File: config.mk
export PLATFORM = ihp-sg13g2
export DESIGN_NAME = seq_ctrl
export DESIGN_NICKNAME = d
export VERILOG_FILES = /design/src/rtl/seq_ctrl.sv
export SDC_FILE = /design/constraint.sdc
export NUM_CORES = 1
export LEC_CHECK = 0
export BUFFER_PORTS_ARGS = -buffer_cell sg13g2_buf_2
export CAP_MARGIN = 40
export CORE_MARGIN = 24
export CORE_UTILIZATION = 35
export DETAILED_ROUTE_END_ITERATION = 10
export PLACE_DENSITY_LB_ADDON = 0.2
export SYNTH_ARGS = -nofsm -noshare
export SYNTH_HDL_FRONTEND = slang
export SYNTH_SLANG_ARGS = --single-unit
File: constraint.sdc
create_clock -name clk_i -period 3.8 [get_ports clk_i]
set_input_delay 1.14 -clock clk_i [delete_from_list [all_inputs] [get_ports clk_i]]
set_output_delay 1.14 -clock clk_i [all_outputs]
set_load 0.02 [all_outputs]
File: src/rtl/seq_ctrl.sv
// seq_ctrl: multi-cycle fetch/decode/execute sequencer issuing ALU opcodes,
// register-file selects/writeback and data-memory requests for a 9-bit ISA.
module seq_ctrl #(
  parameter int unsigned PC_W   = 8,
  parameter int unsigned INST_W = 9
) (
  input  logic              clk_i,
  input  logic              rst_i,
  input  logic              start_i,
  output logic              done_o,
  output logic [PC_W-1:0]   pc_o,
  output logic              imem_req_o,
  input  logic              imem_ack_i,
  input  logic [INST_W-1:0] inst_i,
  output logic [2:0]        rs_sel_o,
  output logic [2:0]        rt_sel_o,
  input  logic [7:0]        rs_val_i,
  output logic [3:0]        alu_op_o,
  output logic              cf_o,
  input  logic              alu_ov_i,
  input  logic              alu_z_i,
  output logic              rf_we_o,
  output logic              wb_sel_o,
  output logic              dmem_req_o,
  output logic              dmem_we_o,
  input  logic              dmem_ack_i
);

  localparam int unsigned OP_W  = 4;
  localparam int unsigned SEL_W = 3;

  localparam logic [OP_W-1:0] OP_CLR = 4'd0;
  localparam logic [OP_W-1:0] OP_ADD = 4'd1;
  localparam logic [OP_W-1:0] OP_SUB = 4'd2;
  localparam logic [OP_W-1:0] OP_AND = 4'd3;
  localparam logic [OP_W-1:0] OP_OR  = 4'd4;
  localparam logic [OP_W-1:0] OP_LD  = 4'd5;
  localparam logic [OP_W-1:0] OP_ST  = 4'd6;
  localparam logic [OP_W-1:0] OP_SL  = 4'd7;
  localparam logic [OP_W-1:0] OP_SR  = 4'd8;
  localparam logic [OP_W-1:0] OP_SET = 4'd9;
  localparam logic [OP_W-1:0] OP_BZ  = 4'd10;
  localparam logic [OP_W-1:0] OP_BNZ = 4'd11;
  localparam logic [OP_W-1:0] OP_INC = 4'd12;
  localparam logic [OP_W-1:0] OP_DEC = 4'd13;
  localparam logic [OP_W-1:0] OP_JMP = 4'd14;
  localparam logic [OP_W-1:0] OP_ADC = 4'd15;

  typedef enum logic [2:0] {
    S_IDLE   = 3'd0,
    S_FETCH  = 3'd1,
    S_DECODE = 3'd2,
    S_EXEC   = 3'd3,
    S_MEM    = 3'd4,
    S_DONE   = 3'd5
  } state_t;

  state_t              r_state;
  logic [PC_W-1:0]     r_pc;
  logic                r_cf;
  logic                r_done;
  logic                r_imem_req;
  logic                r_dmem_req;
  logic                r_dmem_we;
  logic [INST_W-1:0]   r_inst;
  logic [OP_W-1:0]     r_alu_op;
  logic [SEL_W-1:0]    r_rs_sel;
  logic [SEL_W-1:0]    r_rt_sel;

  logic                w_writes;
  logic                w_cf_upd;
  logic                w_is_ld;
  logic [PC_W-1:0]     w_pc_inc;
  logic [PC_W-1:0]     w_target;
  logic                w_jmp_self;
  logic                w_rf_we;
  logic                w_wb_sel;

  assign w_pc_inc   = r_pc + PC_W'(1);
  assign w_target   = PC_W'(rs_val_i);
  assign w_jmp_self = (w_target == r_pc);
  assign w_is_ld    = (r_alu_op == OP_LD);

  // Classify the decoded opcode: ALU writeback and carry-flag update
  always_comb begin
    w_writes = 1'b0;
    w_cf_upd = 1'b0;
    case (r_alu_op)
      OP_CLR, OP_AND, OP_OR, OP_SL, OP_SR, OP_SET: w_writes = 1'b1;
      OP_ADD, OP_SUB, OP_INC, OP_DEC, OP_ADC: begin
        w_writes = 1'b1;
        w_cf_upd = 1'b1;
      end
      default: begin
        w_writes = 1'b0;
        w_cf_upd = 1'b0;
      end
    endcase
  end

  // Writeback strobe: one cycle in EXEC for ALU ops, or the ack cycle of a load
  always_comb begin
    w_rf_we  = 1'b0;
    w_wb_sel = 1'b0;
    if (r_state == S_EXEC && w_writes) begin
      w_rf_we = 1'b1;
    end else if (r_state == S_MEM && w_is_ld && dmem_ack_i) begin
      w_rf_we  = 1'b1;
      w_wb_sel = 1'b1;
    end
  end

  // Sequencer FSM with registered request, flag and select outputs
  always_ff @(posedge clk_i or posedge rst_i) begin
    if (rst_i) begin
      r_state    <= S_IDLE;
      r_pc       <= '0;
      r_cf       <= 1'b0;
      r_done     <= 1'b0;
      r_imem_req <= 1'b0;
      r_dmem_req <= 1'b0;
      r_dmem_we  <= 1'b0;
      r_inst     <= '0;
      r_alu_op   <= '0;
      r_rs_sel   <= '0;
      r_rt_sel   <= '0;
    end else begin
      case (r_state)
        S_IDLE: begin
          if (start_i) begin
            r_pc       <= '0;
            r_cf       <= 1'b0;
            r_imem_req <= 1'b1;
            r_state    <= S_FETCH;
          end
        end

        S_FETCH: begin
          if (imem_ack_i) begin
            r_inst     <= inst_i;
            r_imem_req <= 1'b0;
            r_state    <= S_DECODE;
          end
        end

        S_DECODE: begin
          r_alu_op <= r_inst[8:5];
          r_rs_sel <= r_inst[4:2];
          r_rt_sel <= {1'b0, r_inst[1:0]};
          r_state  <= S_EXEC;
        end

        S_EXEC: begin
          case (r_alu_op)
            OP_LD, OP_ST: begin
              r_dmem_req <= 1'b1;
              r_dmem_we  <= (r_alu_op == OP_ST);
              r_state    <= S_MEM;
            end
            OP_BZ: begin
              r_pc       <= alu_z_i ? w_target : w_pc_inc;
              r_imem_req <= 1'b1;
              r_state    <= S_FETCH;
            end
            OP_BNZ: begin
              r_pc       <= alu_z_i ? w_pc_inc : w_target;
              r_imem_req <= 1'b1;
              r_state    <= S_FETCH;
            end
            OP_JMP: begin
              if (w_jmp_self) begin
                r_done  <= 1'b1;
                r_state <= S_DONE;
              end else begin
                r_pc       <= w_target;
                r_imem_req <= 1'b1;
                r_state    <= S_FETCH;
              end
            end
            default: begin
              if (w_cf_upd) begin
                r_cf <= alu_ov_i;
              end
              r_pc       <= w_pc_inc;
              r_imem_req <= 1'b1;
              r_state    <= S_FETCH;
            end
          endcase
        end

        S_MEM: begin
          if (dmem_ack_i) begin
            r_dmem_req <= 1'b0;
            r_dmem_we  <= 1'b0;
            r_pc       <= w_pc_inc;
            r_imem_req <= 1'b1;
            r_state    <= S_FETCH;
          end
        end

        S_DONE: begin
          if (start_i) begin
            r_pc       <= '0;
            r_cf       <= 1'b0;
            r_done     <= 1'b0;
            r_imem_req <= 1'b1;
            r_state    <= S_FETCH;
          end
        end

        default: begin
          r_state    <= S_IDLE;
          r_imem_req <= 1'b0;
          r_dmem_req <= 1'b0;
          r_dmem_we  <= 1'b0;
          r_done     <= 1'b0;
        end
      endcase
    end
  end

  assign done_o     = r_done;
  assign pc_o       = r_pc;
  assign imem_req_o = r_imem_req;
  assign rs_sel_o   = r_rs_sel;
  assign rt_sel_o   = r_rt_sel;
  assign alu_op_o   = r_alu_op;
  assign cf_o       = r_cf;
  assign rf_we_o    = w_rf_we;
  assign wb_sel_o   = w_wb_sel;
  assign dmem_req_o = r_dmem_req;
  assign dmem_we_o  = r_dmem_we;

endmodule

==> results of run 1 <==
metrics by stage:
stage	power, W	hold WS (ps)	setup WS [ps]	instance area [µm²]	util, %
after floorplan	0.00119	262	1220	4340	-
after global placement	0.00135	282	1130	4630	39.5
after detailed placement	0.00136	282	1140	4630	39.5
after CTS	0.00155	294	1140	4790	40.8
after global routing	0.00164	317	1120	4790	40.8
final	0.00153	289	1140	4790	40.8
synth_stat cells, types with 2 or more instances:
library cell,number
and4_1,2
nand3b_1,5
buf_8,5
nand2_1,17
and3_1,2
o21ai_1,16
a22oi_1,7
and2_1,3
a221oi_1,15
nand2b_1,12
mux2_1,22
nor2_1,17
xor2_1,9
or3_1,8
nand3_1,12
inv_1,20
nor4_1,4
nor3_1,5
a21oi_1,15
buf_2,5
nand4_1,7
nor2_2,2
buf_1,6
nor2b_1,6
a21o_1,10
or2_1,2
dfrbpq_1,34
kinds of logic after synthesis:
family / after synthesis / share of synthesized area (%)
compound gates: 64 / 16.5
xor+xnor: 10 / 3.34
buf+inv: 39 / 8.82
flops: 34 / 38.4
mux: 22 / 9.20
other cells: 1 / 0.167
simple gates: 107 / 23.6
where the power goes:
part	switching (W)	internal [W]	total [W]
clock network	0.0000918	0.0000914	0.000184
logic	0.000350	0.000267	0.000617
registers	0.0000664	0.000663	0.000729
sequential cells by signal (all words and copies together) (netlist names):
register    count
alu_op_o        4
pc_o            8
r_inst          9
dmem_we_o       1
rt_sel_o        2
cf_o            1
rs_sel_o        3
done_o          1
dmem_req_o      1
r_state         3
imem_req_o      1
final cells by class:
| cell class | instances | area [µm²] | area share, % |
|---|---|---|---|
| Multi-Input combinational cell | 203 | 2280 | 47.7 |
| Sequential cell | 34 | 1670 | 34.7 |
| Timing Repair Buffer | 65 | 557 | 11.6 |
| Clock buffer | 9 | 131 | 2.73 |
| Inverter | 21 | 116 | 2.42 |
| Clock inverter | 6 | 32.7 | 0.681 |
| Tie cell | 1 | 7.26 | 0.151 |
tightest hold or removal path, stage by stage, from the launching register on:
cell	delay (ps)
dfrbpq_1	180
nand2_1	40
o21ai_1	40
worst max-delay path by stage:
| stage | startpoint | to | depth (start not counted) |
|---|---|---|---|
| after floorplan | dmem_ack_i | rf_we_o | 2 |
| after detailed placement | dmem_ack_i | rf_we_o | 4 |
| after CTS | dmem_ack_i | rf_we_o | 4 |
| after global placement | dmem_ack_i | rf_we_o | 4 |
| final | dmem_ack_i | rf_we_o | 4 |
| after global routing | dmem_ack_i | rf_we_o | 4 |
routing by layer:
layer	part of all wire (%)	wire length (µm)
Metal5	0.031	3
Metal2	47	4630
Metal3	49	4790
Metal4	3.9	381
cells in the final DEF (no fill, tap or decap):
cell,netlist,layout
a21oi_1,15,15
and2_1,3,3
a21oi_2,1,1
nand2_1,17,17
tielo,1,1
nor3_1,5,5
nor4_1,4,4
buf_2,5,47
nor3_2,1,1
nand4_1,7,7
and4_1,2,2
or2_1,2,2
or3_1,8,8
o21ai_1,16,16
nor4_2,1,1
nand3b_1,5,5
a221oi_1,15,15
buf_4,1,9
nor2b_1,6,6
or4_1,1,1
nand2b_1,12,12
and3_1,2,2
a22oi_1,7,7
inv_2,1,1
nand3_1,12,12
xor2_1,9,9
dfrbpq_1,34,34
mux2_1,22,22
xnor2_1,1,1
nor2_2,2,2
nor2_1,17,17
buf_1,6,18
a21o_1,10,10
inv_1,20,26
==> impl_metrics.env, run 1 <==
export IMPL_outcome="finished clean"
export IMPL_insertion_delay_ps=230
export IMPL_cts_clk_slew_worst_paths_ps=40
export IMPL_syn_to_final_growth_pct=10.5
export IMPL_holdCritStartpoint="r_inst[5]"
export IMPL_fmax_mhz=376
export IMPL_worstHoldEndpoint="alu_op_o[0]"
export IMPL_grt_first_pass_wirelength_um=15700
export IMPL_ant_nets=0
export IMPL_cts_buffers=9
export IMPL_place_hpwl_um=7660
export IMPL_root_buffer="buf_4"
export IMPL_cts_sinks=34
export IMPL_synth_area_leaders="dfrbpq_1 (38%), mux2_1 (9.2%), a221oi_1 (5.0%)"
export IMPL_yosys_area_top_type="dfrbpq_1"
export IMPL_place_congestion=0.496
export IMPL_r2r_start="r_state[2]"
export IMPL_rsz0062_at_grt="no"
export IMPL_viasPerCell=6.44
export IMPL_io_buffers=47
export IMPL_critical_path_max_stage_delay_ps=130
export IMPL_skew_ps=8.53
export IMPL_metal3_usage_pct=9.36
export IMPL_vias=2184
export IMPL_yosysUniqueCellTypes=36
export IMPL_num_antenna_cells=0
export IMPL_cts_hold_fix_buffers=0
export IMPL_first_pass_iters=4
export IMPL_start_util_pct=37.0
export IMPL_place_inst=324
export IMPL_crit_path_frequent_cell="buf_2"
export IMPL_cap_viol_max_count=0
export IMPL_num_rows=28
export IMPL_fill_cells=764
export IMPL_pin_count=49
export IMPL_gr_usage_all_layers_pct=5.42
export IMPL_nets=359
export IMPL_r2r_end="pc_o[6]"
export IMPL_antenna_found_initial=0
export IMPL_yosys_most_used_dff="dfrbpq_1"
export IMPL_crit_type="in -> out"
export IMPL_grt_busiest_layer="Metal2"
export IMPL_die_height_um=159
export IMPL_routed_wirelength_um=9800
export IMPL_setup_violations=0
export IMPL_cts_tree="built"
export IMPL_fin_crit_ps=2660
export IMPL_worstPathArrival_ps=1520
export IMPL_crit_buf_inv=2
export IMPL_cts_setup_buffers=0
export IMPL_die_w_um=159
export IMPL_slew_violations=0
export IMPL_ys_seq_area_share_pct=38.4
export IMPL_critical_path_top_delay_family="buffers and inverters"
export IMPL_h_tree_depth=3
export IMPL_rrSetupSlack_ps=2130
export IMPL_worst_slew_pin_slew_ps=475
export IMPL_min_path_cells=2
export IMPL_critPathRequiredTime_ps=2660
export IMPL_ys_warn_count=1
export IMPL_finalCritPeriodShare_pct=70.0
export IMPL_max_vdd_ir_drop_v=0.00328
export IMPL_cts_buffer_depth=2
export IMPL_fanout_violations=0
export IMPL_coreArea_mm2=0.0117
export IMPL_reg2reg_depth=7
export IMPL_crit_path_top_delay_cell="and3_1"
export IMPL_end_kind="output pin"
export IMPL_grt_pass1_vias=2343
export IMPL_taps=0
export IMPL_drive_above_1_share_pct=18.3
export IMPL_use_metal2_pct=12.5
export IMPL_tns_ps=0
export IMPL_hold_class="reg -> reg"
export IMPL_p_leak_nw=450
export IMPL_finalHoldViolCount=0
export IMPL_start_kind="input pin"
export IMPL_p_per_area_mw_per_mm2=319
export IMPL_layout_cells_non_filler=339
export IMPL_drt_iter0_drc=142
export IMPL_synth_nets=301
export IMPL_grt_max_degree=9
export IMPL_ctsResizeCount=0
export IMPL_relSlewSlack_pct=81.1
export IMPL_wire_per_inst_um=28.9
export IMPL_synth_top_cell_area_share_pct=38.4
export IMPL_avgSynthCellArea_um2=15.7
export IMPL_syn_area_mm2=0.00434
export IMPL_drcViolationCount=0
export IMPL_critical_path_peak_fanout=4
export IMPL_synthCells=277
export IMPL_dieArea_mm2=0.0254
export IMPL_crit_chain="buf_2 > and3_1 > a21o_1 > buf_2"
export IMPL_grt_util_metal4_pct=0.158
export IMPL_ys_ff_latch=34
export IMPL_overflow=0
No activity file was read; power rests on OpenSTA's default activity.
==> run 2: changes to the inputs <==
==> constraint.sdc (replaced) <==
create_clock -name clk_i -period 2.2 [get_ports clk_i]
set_input_delay 0.66 -clock clk_i [delete_from_list [all_inputs] [get_ports clk_i]]
set_output_delay 0.66 -clock clk_i [all_outputs]
set_load 0.02 [all_outputs]
==> run 2 against run 1 <==
Worst setup slack worse by 810 ps. Combinational power is 72% higher. Sequential cell count did not move. Register-to-register slack worse by 1400 ps. Largest cell class unchanged. Clock skew down 0.72 ps. Critical path depth is 1 higher. Routed wire length is 0.71% higher. First-iteration DRC count shrank 0.70%. Sequential power increased by 74%. Critical endpoint unchanged. Largest power group unchanged.
==> impl_metrics.env, run 2 (synthesis results as in run 1) <==
export IMPL_grt_max_degree=9
export IMPL_fanout_violations=0
export IMPL_p_per_area_mw_per_mm2=549
export IMPL_io_buffers=47
export IMPL_crit_type="reg -> out"
export IMPL_fmax_mhz=536
export IMPL_die_height_um=159
export IMPL_worstPathArrival_ps=1210
export IMPL_root_buffer="buf_4"
export IMPL_finalHoldViolCount=0
export IMPL_drt_iter0_drc=141
export IMPL_cap_viol_max_count=0
export IMPL_slew_violations=0
export IMPL_wire_per_inst_um=28.8
export IMPL_gr_usage_all_layers_pct=5.33
export IMPL_cts_sinks=34
export IMPL_place_inst=328
export IMPL_tns_ps=0
export IMPL_h_tree_depth=3
export IMPL_overflow=0
export IMPL_dieArea_mm2=0.0254
export IMPL_num_rows=28
export IMPL_ctsResizeCount=0
export IMPL_cts_setup_buffers=0
export IMPL_insertion_delay_ps=220
export IMPL_critPathRequiredTime_ps=1540
export IMPL_pin_count=49
export IMPL_ant_nets=0
export IMPL_viasPerCell=6.47
export IMPL_place_hpwl_um=7790
export IMPL_coreArea_mm2=0.0117
export IMPL_finalCritPeriodShare_pct=84.8
export IMPL_layout_cells_non_filler=343
export IMPL_max_vdd_ir_drop_v=0.00984
export IMPL_rsz0062_at_grt="no"
export IMPL_antenna_found_initial=0
export IMPL_p_leak_nw=448
export IMPL_cts_hold_fix_buffers=0
export IMPL_whs_ps=301
export IMPL_largest_reg_flops=9
export IMPL_grt_util_metal4_pct=0.140
export IMPL_outcome="finished clean"
export IMPL_skew_ps=7.81
export IMPL_start_kind="flip-flop"
export IMPL_fin_crit_ps=1870
export IMPL_worst_slew_pin_slew_ps=368
export IMPL_fill_cells=760
export IMPL_layout_commonest_cell="buf_2"
export IMPL_min_path_cells=2
export IMPL_metal3_usage_pct=9.09
export IMPL_syn_to_final_growth_pct=11.1
export IMPL_grt_pass1_vias=2362
export IMPL_finish_utilization_pct=41.1
export IMPL_cts_buffers=9
export IMPL_hold_class="reg -> reg"
export IMPL_nets=363
export IMPL_num_antenna_cells=0
export IMPL_cts_tree="built"
export IMPL_multi_input_area_mm2=0.00228
export IMPL_cts_clk_slew_worst_paths_ps=50
export IMPL_start_util_pct=37.0
export IMPL_routed_wirelength_um=9870
export IMPL_grt_first_pass_wirelength_um=15600
export IMPL_drcViolationCount=0
export IMPL_relSlewSlack_pct=85.3
export IMPL_end_kind="output pin"
export IMPL_taps=0
export IMPL_critical_path_peak_fanout=8
export IMPL_grt_busiest_layer="Metal2"
export IMPL_cts_buffer_depth=2
export IMPL_reg2reg_depth=6
export IMPL_first_pass_iters=4
export IMPL_final_cell_mix="buf_2 (47), dfrbpq_1 (34), inv_1 (26), mux2_1 (22), buf_1 (22)"
export IMPL_use_metal2_pct=12.4
export IMPL_place_congestion=0.496
export IMPL_regMostFlops="r_inst"
export IMPL_seqCellArea_mm2=0.00167
export IMPL_setup_violations=0
export IMPL_vias=2219
export IMPL_die_w_um=159
export IMPL_drive_above_1_share_pct=18.1
run 2: cell count changes in the layout (fill, tap and decap cells not counted):
cell,change
buf_1,+4
run 2: per-layer routing:
layer,wire [µm],vias to the layer above
Metal1,-,1144
Metal2,4780,1025
Metal3,4750,50
Metal4,341,0
Metal5,0,-
run 2: final timing paths:
check	from	slack, ps	endpoint
min reg2reg	r_inst[5]	300	alu_op_o[0]
max	r_state[1]	330	rf_we_o
min	r_inst[5]	300	alu_op_o[0]
max reg2reg	pc_o[0]	720	pc_o[7]
max in group asynchronous	rst_i	1030	rs_sel_o[2]
min in group asynchronous	rst_i	760	r_inst[7]
run 2: final cells by class:
type | count | share of cell area [%]
clock buffers | 9 | 2.71
clock inverters | 6 | 0.677
inverters | 21 | 2.41
multi-input cells | 203 | 47.4
flip-flops and latches | 34 | 34.5
tie cells | 1 | 0.150
repair buffers | 69 | 12.2
run 2: through the flow:
step | worst slack, ps | area (µm²) | power [W]
6_report | 334 | 4820 | 0.00265
5_1_grt | 210 | 4820 | 0.00283
4_1_cts | 317 | 4820 | 0.00268
3_5_place_dp | 358 | 4660 | 0.00236
3_3_place_gp | 395 | 4660 | 0.00235
2_1_floorplan | 576 | 4340 | 0.00206
run 2: report_power, final:
| group | internal [W] | switching [W] |
|---|---|---|
| Clock | 0.000158 | 0.000153 |
| Combinational | 0.000468 | 0.000596 |
| Sequential | 0.00115 | 0.000127 |
| Total | 0.00177 | 0.000876 |
run 2: worst max-delay path, cell delays in order (launching register included):
cell and delay (ps):
dfrbpq_1 250, nand2b_1 170, nor2_2 210, and3_1 190
a21o_1 80, buf_2 100
==> run 3: changes to the inputs <==
--- a/config.mk
+++ b/config.mk
@@ -5,6 +5,7 @@
 export SDC_FILE = /design/constraint.sdc
 export NUM_CORES = 1
 export LEC_CHECK = 0
+export ABC_AREA = 1
 export BUFFER_PORTS_ARGS = -buffer_cell sg13g2_buf_2
 export CAP_MARGIN = 40
 export CORE_MARGIN = 24
==> constraint.sdc (replaced) <==
create_clock -name clk_i -period 1.8 [get_ports clk_i]
set_input_delay 0.54 -clock clk_i [delete_from_list [all_inputs] [get_ports clk_i]]
set_output_delay 0.54 -clock clk_i [all_outputs]
set_load 0.02 [all_outputs]
==> run 3 against run 2 <==
Clock-buffer cell count unchanged. Die area decreased by 15%. Sequential share of layout area grew 6.5 points. Via count shrank 28%. Total power up 15%. First-iteration DRC count decreased by 50%. Combinational power is essentially flat. Final area down 16%. Final cell count shrank 12%.
==> impl_metrics.env, run 3 <==
export IMPL_largest_reg_flops=9
export IMPL_num_rows=25
export IMPL_p_per_area_mw_per_mm2=752
export IMPL_seq_power_share_pct=52.7
export IMPL_insertion_delay_ps=230
export IMPL_metal3_length_um=3350
export IMPL_dieArea_mm2=0.0216
export IMPL_place_hpwl_um=5450
export IMPL_startpoint="r_state[0]"
export IMPL_ys_seq_area_share_pct=48.5
export IMPL_switching_power_w=0.000966
export IMPL_cts_buffers=9
export IMPL_cts_tree="built"
export IMPL_yosysUniqueCellTypes=27
export IMPL_end_kind="output pin"
export IMPL_yosys_area_top_type="dfrbpq_1"
export IMPL_regMostFlops="r_inst"
export IMPL_critPathRequiredTime_ps=1260
export IMPL_max_vdd_ir_drop_v=0.00771
export IMPL_ys_ff_latch=34
export IMPL_rrSetupSlack_ps=560
export IMPL_place_congestion=0.502
export IMPL_p_sw_share_pct=31.6
export IMPL_synth_nets=257
export IMPL_grt_first_pass_wirelength_um=10900
export IMPL_antenna_found_initial=0
export IMPL_layout_commonest_cell="nand2_1"
export IMPL_coreArea_mm2=0.00934
export IMPL_p_total_w=0.00305
export IMPL_reg2reg_depth=10
export IMPL_start_kind="flip-flop"
export IMPL_wl_metal2_um=3410
export IMPL_p_leak_nw=341
export IMPL_cap_viol_max_count=0
export IMPL_nets=322
export IMPL_synth_area_leaders="dfrbpq_1 (48%), nand2_1 (15%), mux2_1 (4.2%)"
export IMPL_fill_cells=628
export IMPL_tns_ps=0
export IMPL_hold_class="reg -> reg"
export IMPL_multi_input_area_mm2=0.00159
export IMPL_root_buffer="buf_4"
export IMPL_worstPathArrival_ps=1060
export IMPL_crit_end="rf_we_o"
export IMPL_grt_pass1_vias=1782
export IMPL_grt_max_degree=9
export IMPL_finalHoldViolCount=0
export IMPL_ant_nets=0
export IMPL_yosys_top_cells_count="nand2_1 (73), dfrbpq_1 (34), inv_1 (20)"
export IMPL_io_buffers=47
export IMPL_start_util_pct=36.8
export IMPL_routed_wirelength_um=6800
export IMPL_wire_per_inst_um=22.5
export IMPL_gr_usage_all_layers_pct=4.58
export IMPL_r2r_end="pc_o[2]"
export IMPL_avgSynthCellArea_um2=14.7
export IMPL_drt_iter0_drc=70
export IMPL_worst_slew_pin_slew_ps=269
export IMPL_synth_top_cell_area_share_pct=48.5
export IMPL_fin_crit_ps=1600
export IMPL_r2r_start="pc_o[5]"
export IMPL_syn_to_final_growth_pct=18.3
export IMPL_ctsResizeCount=0
export IMPL_cts_hold_fix_buffers=0
export IMPL_num_antenna_cells=0
export IMPL_crit_type="reg -> out"
export IMPL_seqCellArea_mm2=0.00167
export IMPL_relSlewSlack_pct=89.3
export IMPL_first_pass_iters=4
export IMPL_fmax_mhz=625
export IMPL_taps=0
export IMPL_viasPerCell=5.31
export IMPL_drcViolationCount=0
export IMPL_cts_sinks=34
export IMPL_syn_area_mm2=0.00343
export IMPL_internal_power_w=0.00209
export IMPL_vias=1605
export IMPL_fin_area_mm2=0.00406
export IMPL_cts_setup_buffers=0
export IMPL_postPlaceCellArea_mm2=0.00390
export IMPL_cts_buffer_depth=2
export IMPL_critical_path_peak_fanout=5
export IMPL_dr_wl_metal4_um=34
export IMPL_die_w_um=147
export IMPL_overflow=0
export IMPL_slew_violations=0
export IMPL_rsz0062_at_grt="no"
export IMPL_outcome="finished clean"
export IMPL_h_tree_depth=3
export IMPL_ys_warn_count=1
export IMPL_drive_above_1_share_pct=24.5
export IMPL_cts_clk_slew_worst_paths_ps=40
export IMPL_die_height_um=147
export IMPL_final_cell_mix="nand2_1 (73), buf_2 (49), dfrbpq_1 (34), inv_1 (26), nor2_1 (17)"
export IMPL_setup_violations=0
export IMPL_fanout_violations=0
export IMPL_finalCritPeriodShare_pct=88.8
export IMPL_synth_most_common_cell="nand2_1"
export IMPL_finish_utilization_pct=43.5
export IMPL_pin_count=49
export IMPL_synthCells=233
export IMPL_power_frac_clock_pct=12.5
export IMPL_yosys_most_used_dff="dfrbpq_1"
export IMPL_comb_power_share_pct=34.8
export IMPL_skew_ps=6.21
## run 3: cell types whose count changed after synthesis, sizes merged, moves of 8 or more
cell	change
a221oi	-15
mux2	-14
or3	-8
buf	-14
nand2	+59
a21o	-10
## run 3: worst max-delay path, cell delays in order (launching register included)
cell	delay, ps
dfrbpq_1	220
nor2_2	90
nand2_1	150
nor3_1	170
nand2b_1	100
buf_2	100
## run 3: cell type report
class | instances | area share [%]
clock buffers | 9 | 3.22
clock inverters | 6 | 0.804
inverters | 21 | 2.86
multi-input cells | 173 | 39.2
flip-flops and latches | 34 | 41.0
tie cells | 1 | 0.179
repair buffers | 58 | 12.7
## run 3: worst min-delay path by stage
stage,startpoint,to,slack (ps),depth (start not counted)
2_1_floorplan,r_inst[5],alu_op_o[0],270,2
4_1_cts,done_o,done_o,290,2
3_3_place_gp,r_inst[3],r_inst[3],280,2
5_1_grt,done_o,done_o,310,2
3_5_place_dp,done_o,done_o,280,2
6_report,done_o,done_o,290,2
## run 3: power groups by stage
stage / clock [W] / sequential, W / combinational (W)
detailed placement: 0 / 0.00162 / 0.00108
global placement: 0 / 0.00163 / 0.00107
finish: 0.000382 / 0.00161 / 0.00106
global route: 0.000429 / 0.00165 / 0.00120
floorplan: 0 / 0.00169 / 0.000641
CTS: 0.000393 / 0.00161 / 0.00109
## run 3: metrics by stage
step | hold WS [ps] | worst slack, ps | cells
floorplan | 268 | 237 | 233
global placement | 281 | 244 | 287
detailed placement | 279 | 241 | 287
CTS | 292 | 167 | 302
global route | 307 | 70.6 | 302
finish | 288 | 201 | 302
## run 3: layer usage
layer   track usage, %  vias up  part of all wire (%)
Metal1               -      906                     -
Metal2            10.5      691                    50
Metal3            8.06        8                    49
Metal4               0        0                  0.50
Metal5               0        -                     0
## run 3: cell families (layout without fill, tap and decap cells)
family                 after synthesis  in the layout  synth area share (%)
XOR/XNOR                             8              8                  3.38
AND/OR/NAND/NOR                    131            131                  31.6
AO/OA/AOI/OAI                       26             26                  7.18
flip-flops                          34             34                  48.5
multiplexers                         8              8                  4.23
other                                1              1                 0.211
buffers and inverters               25             94                  4.91
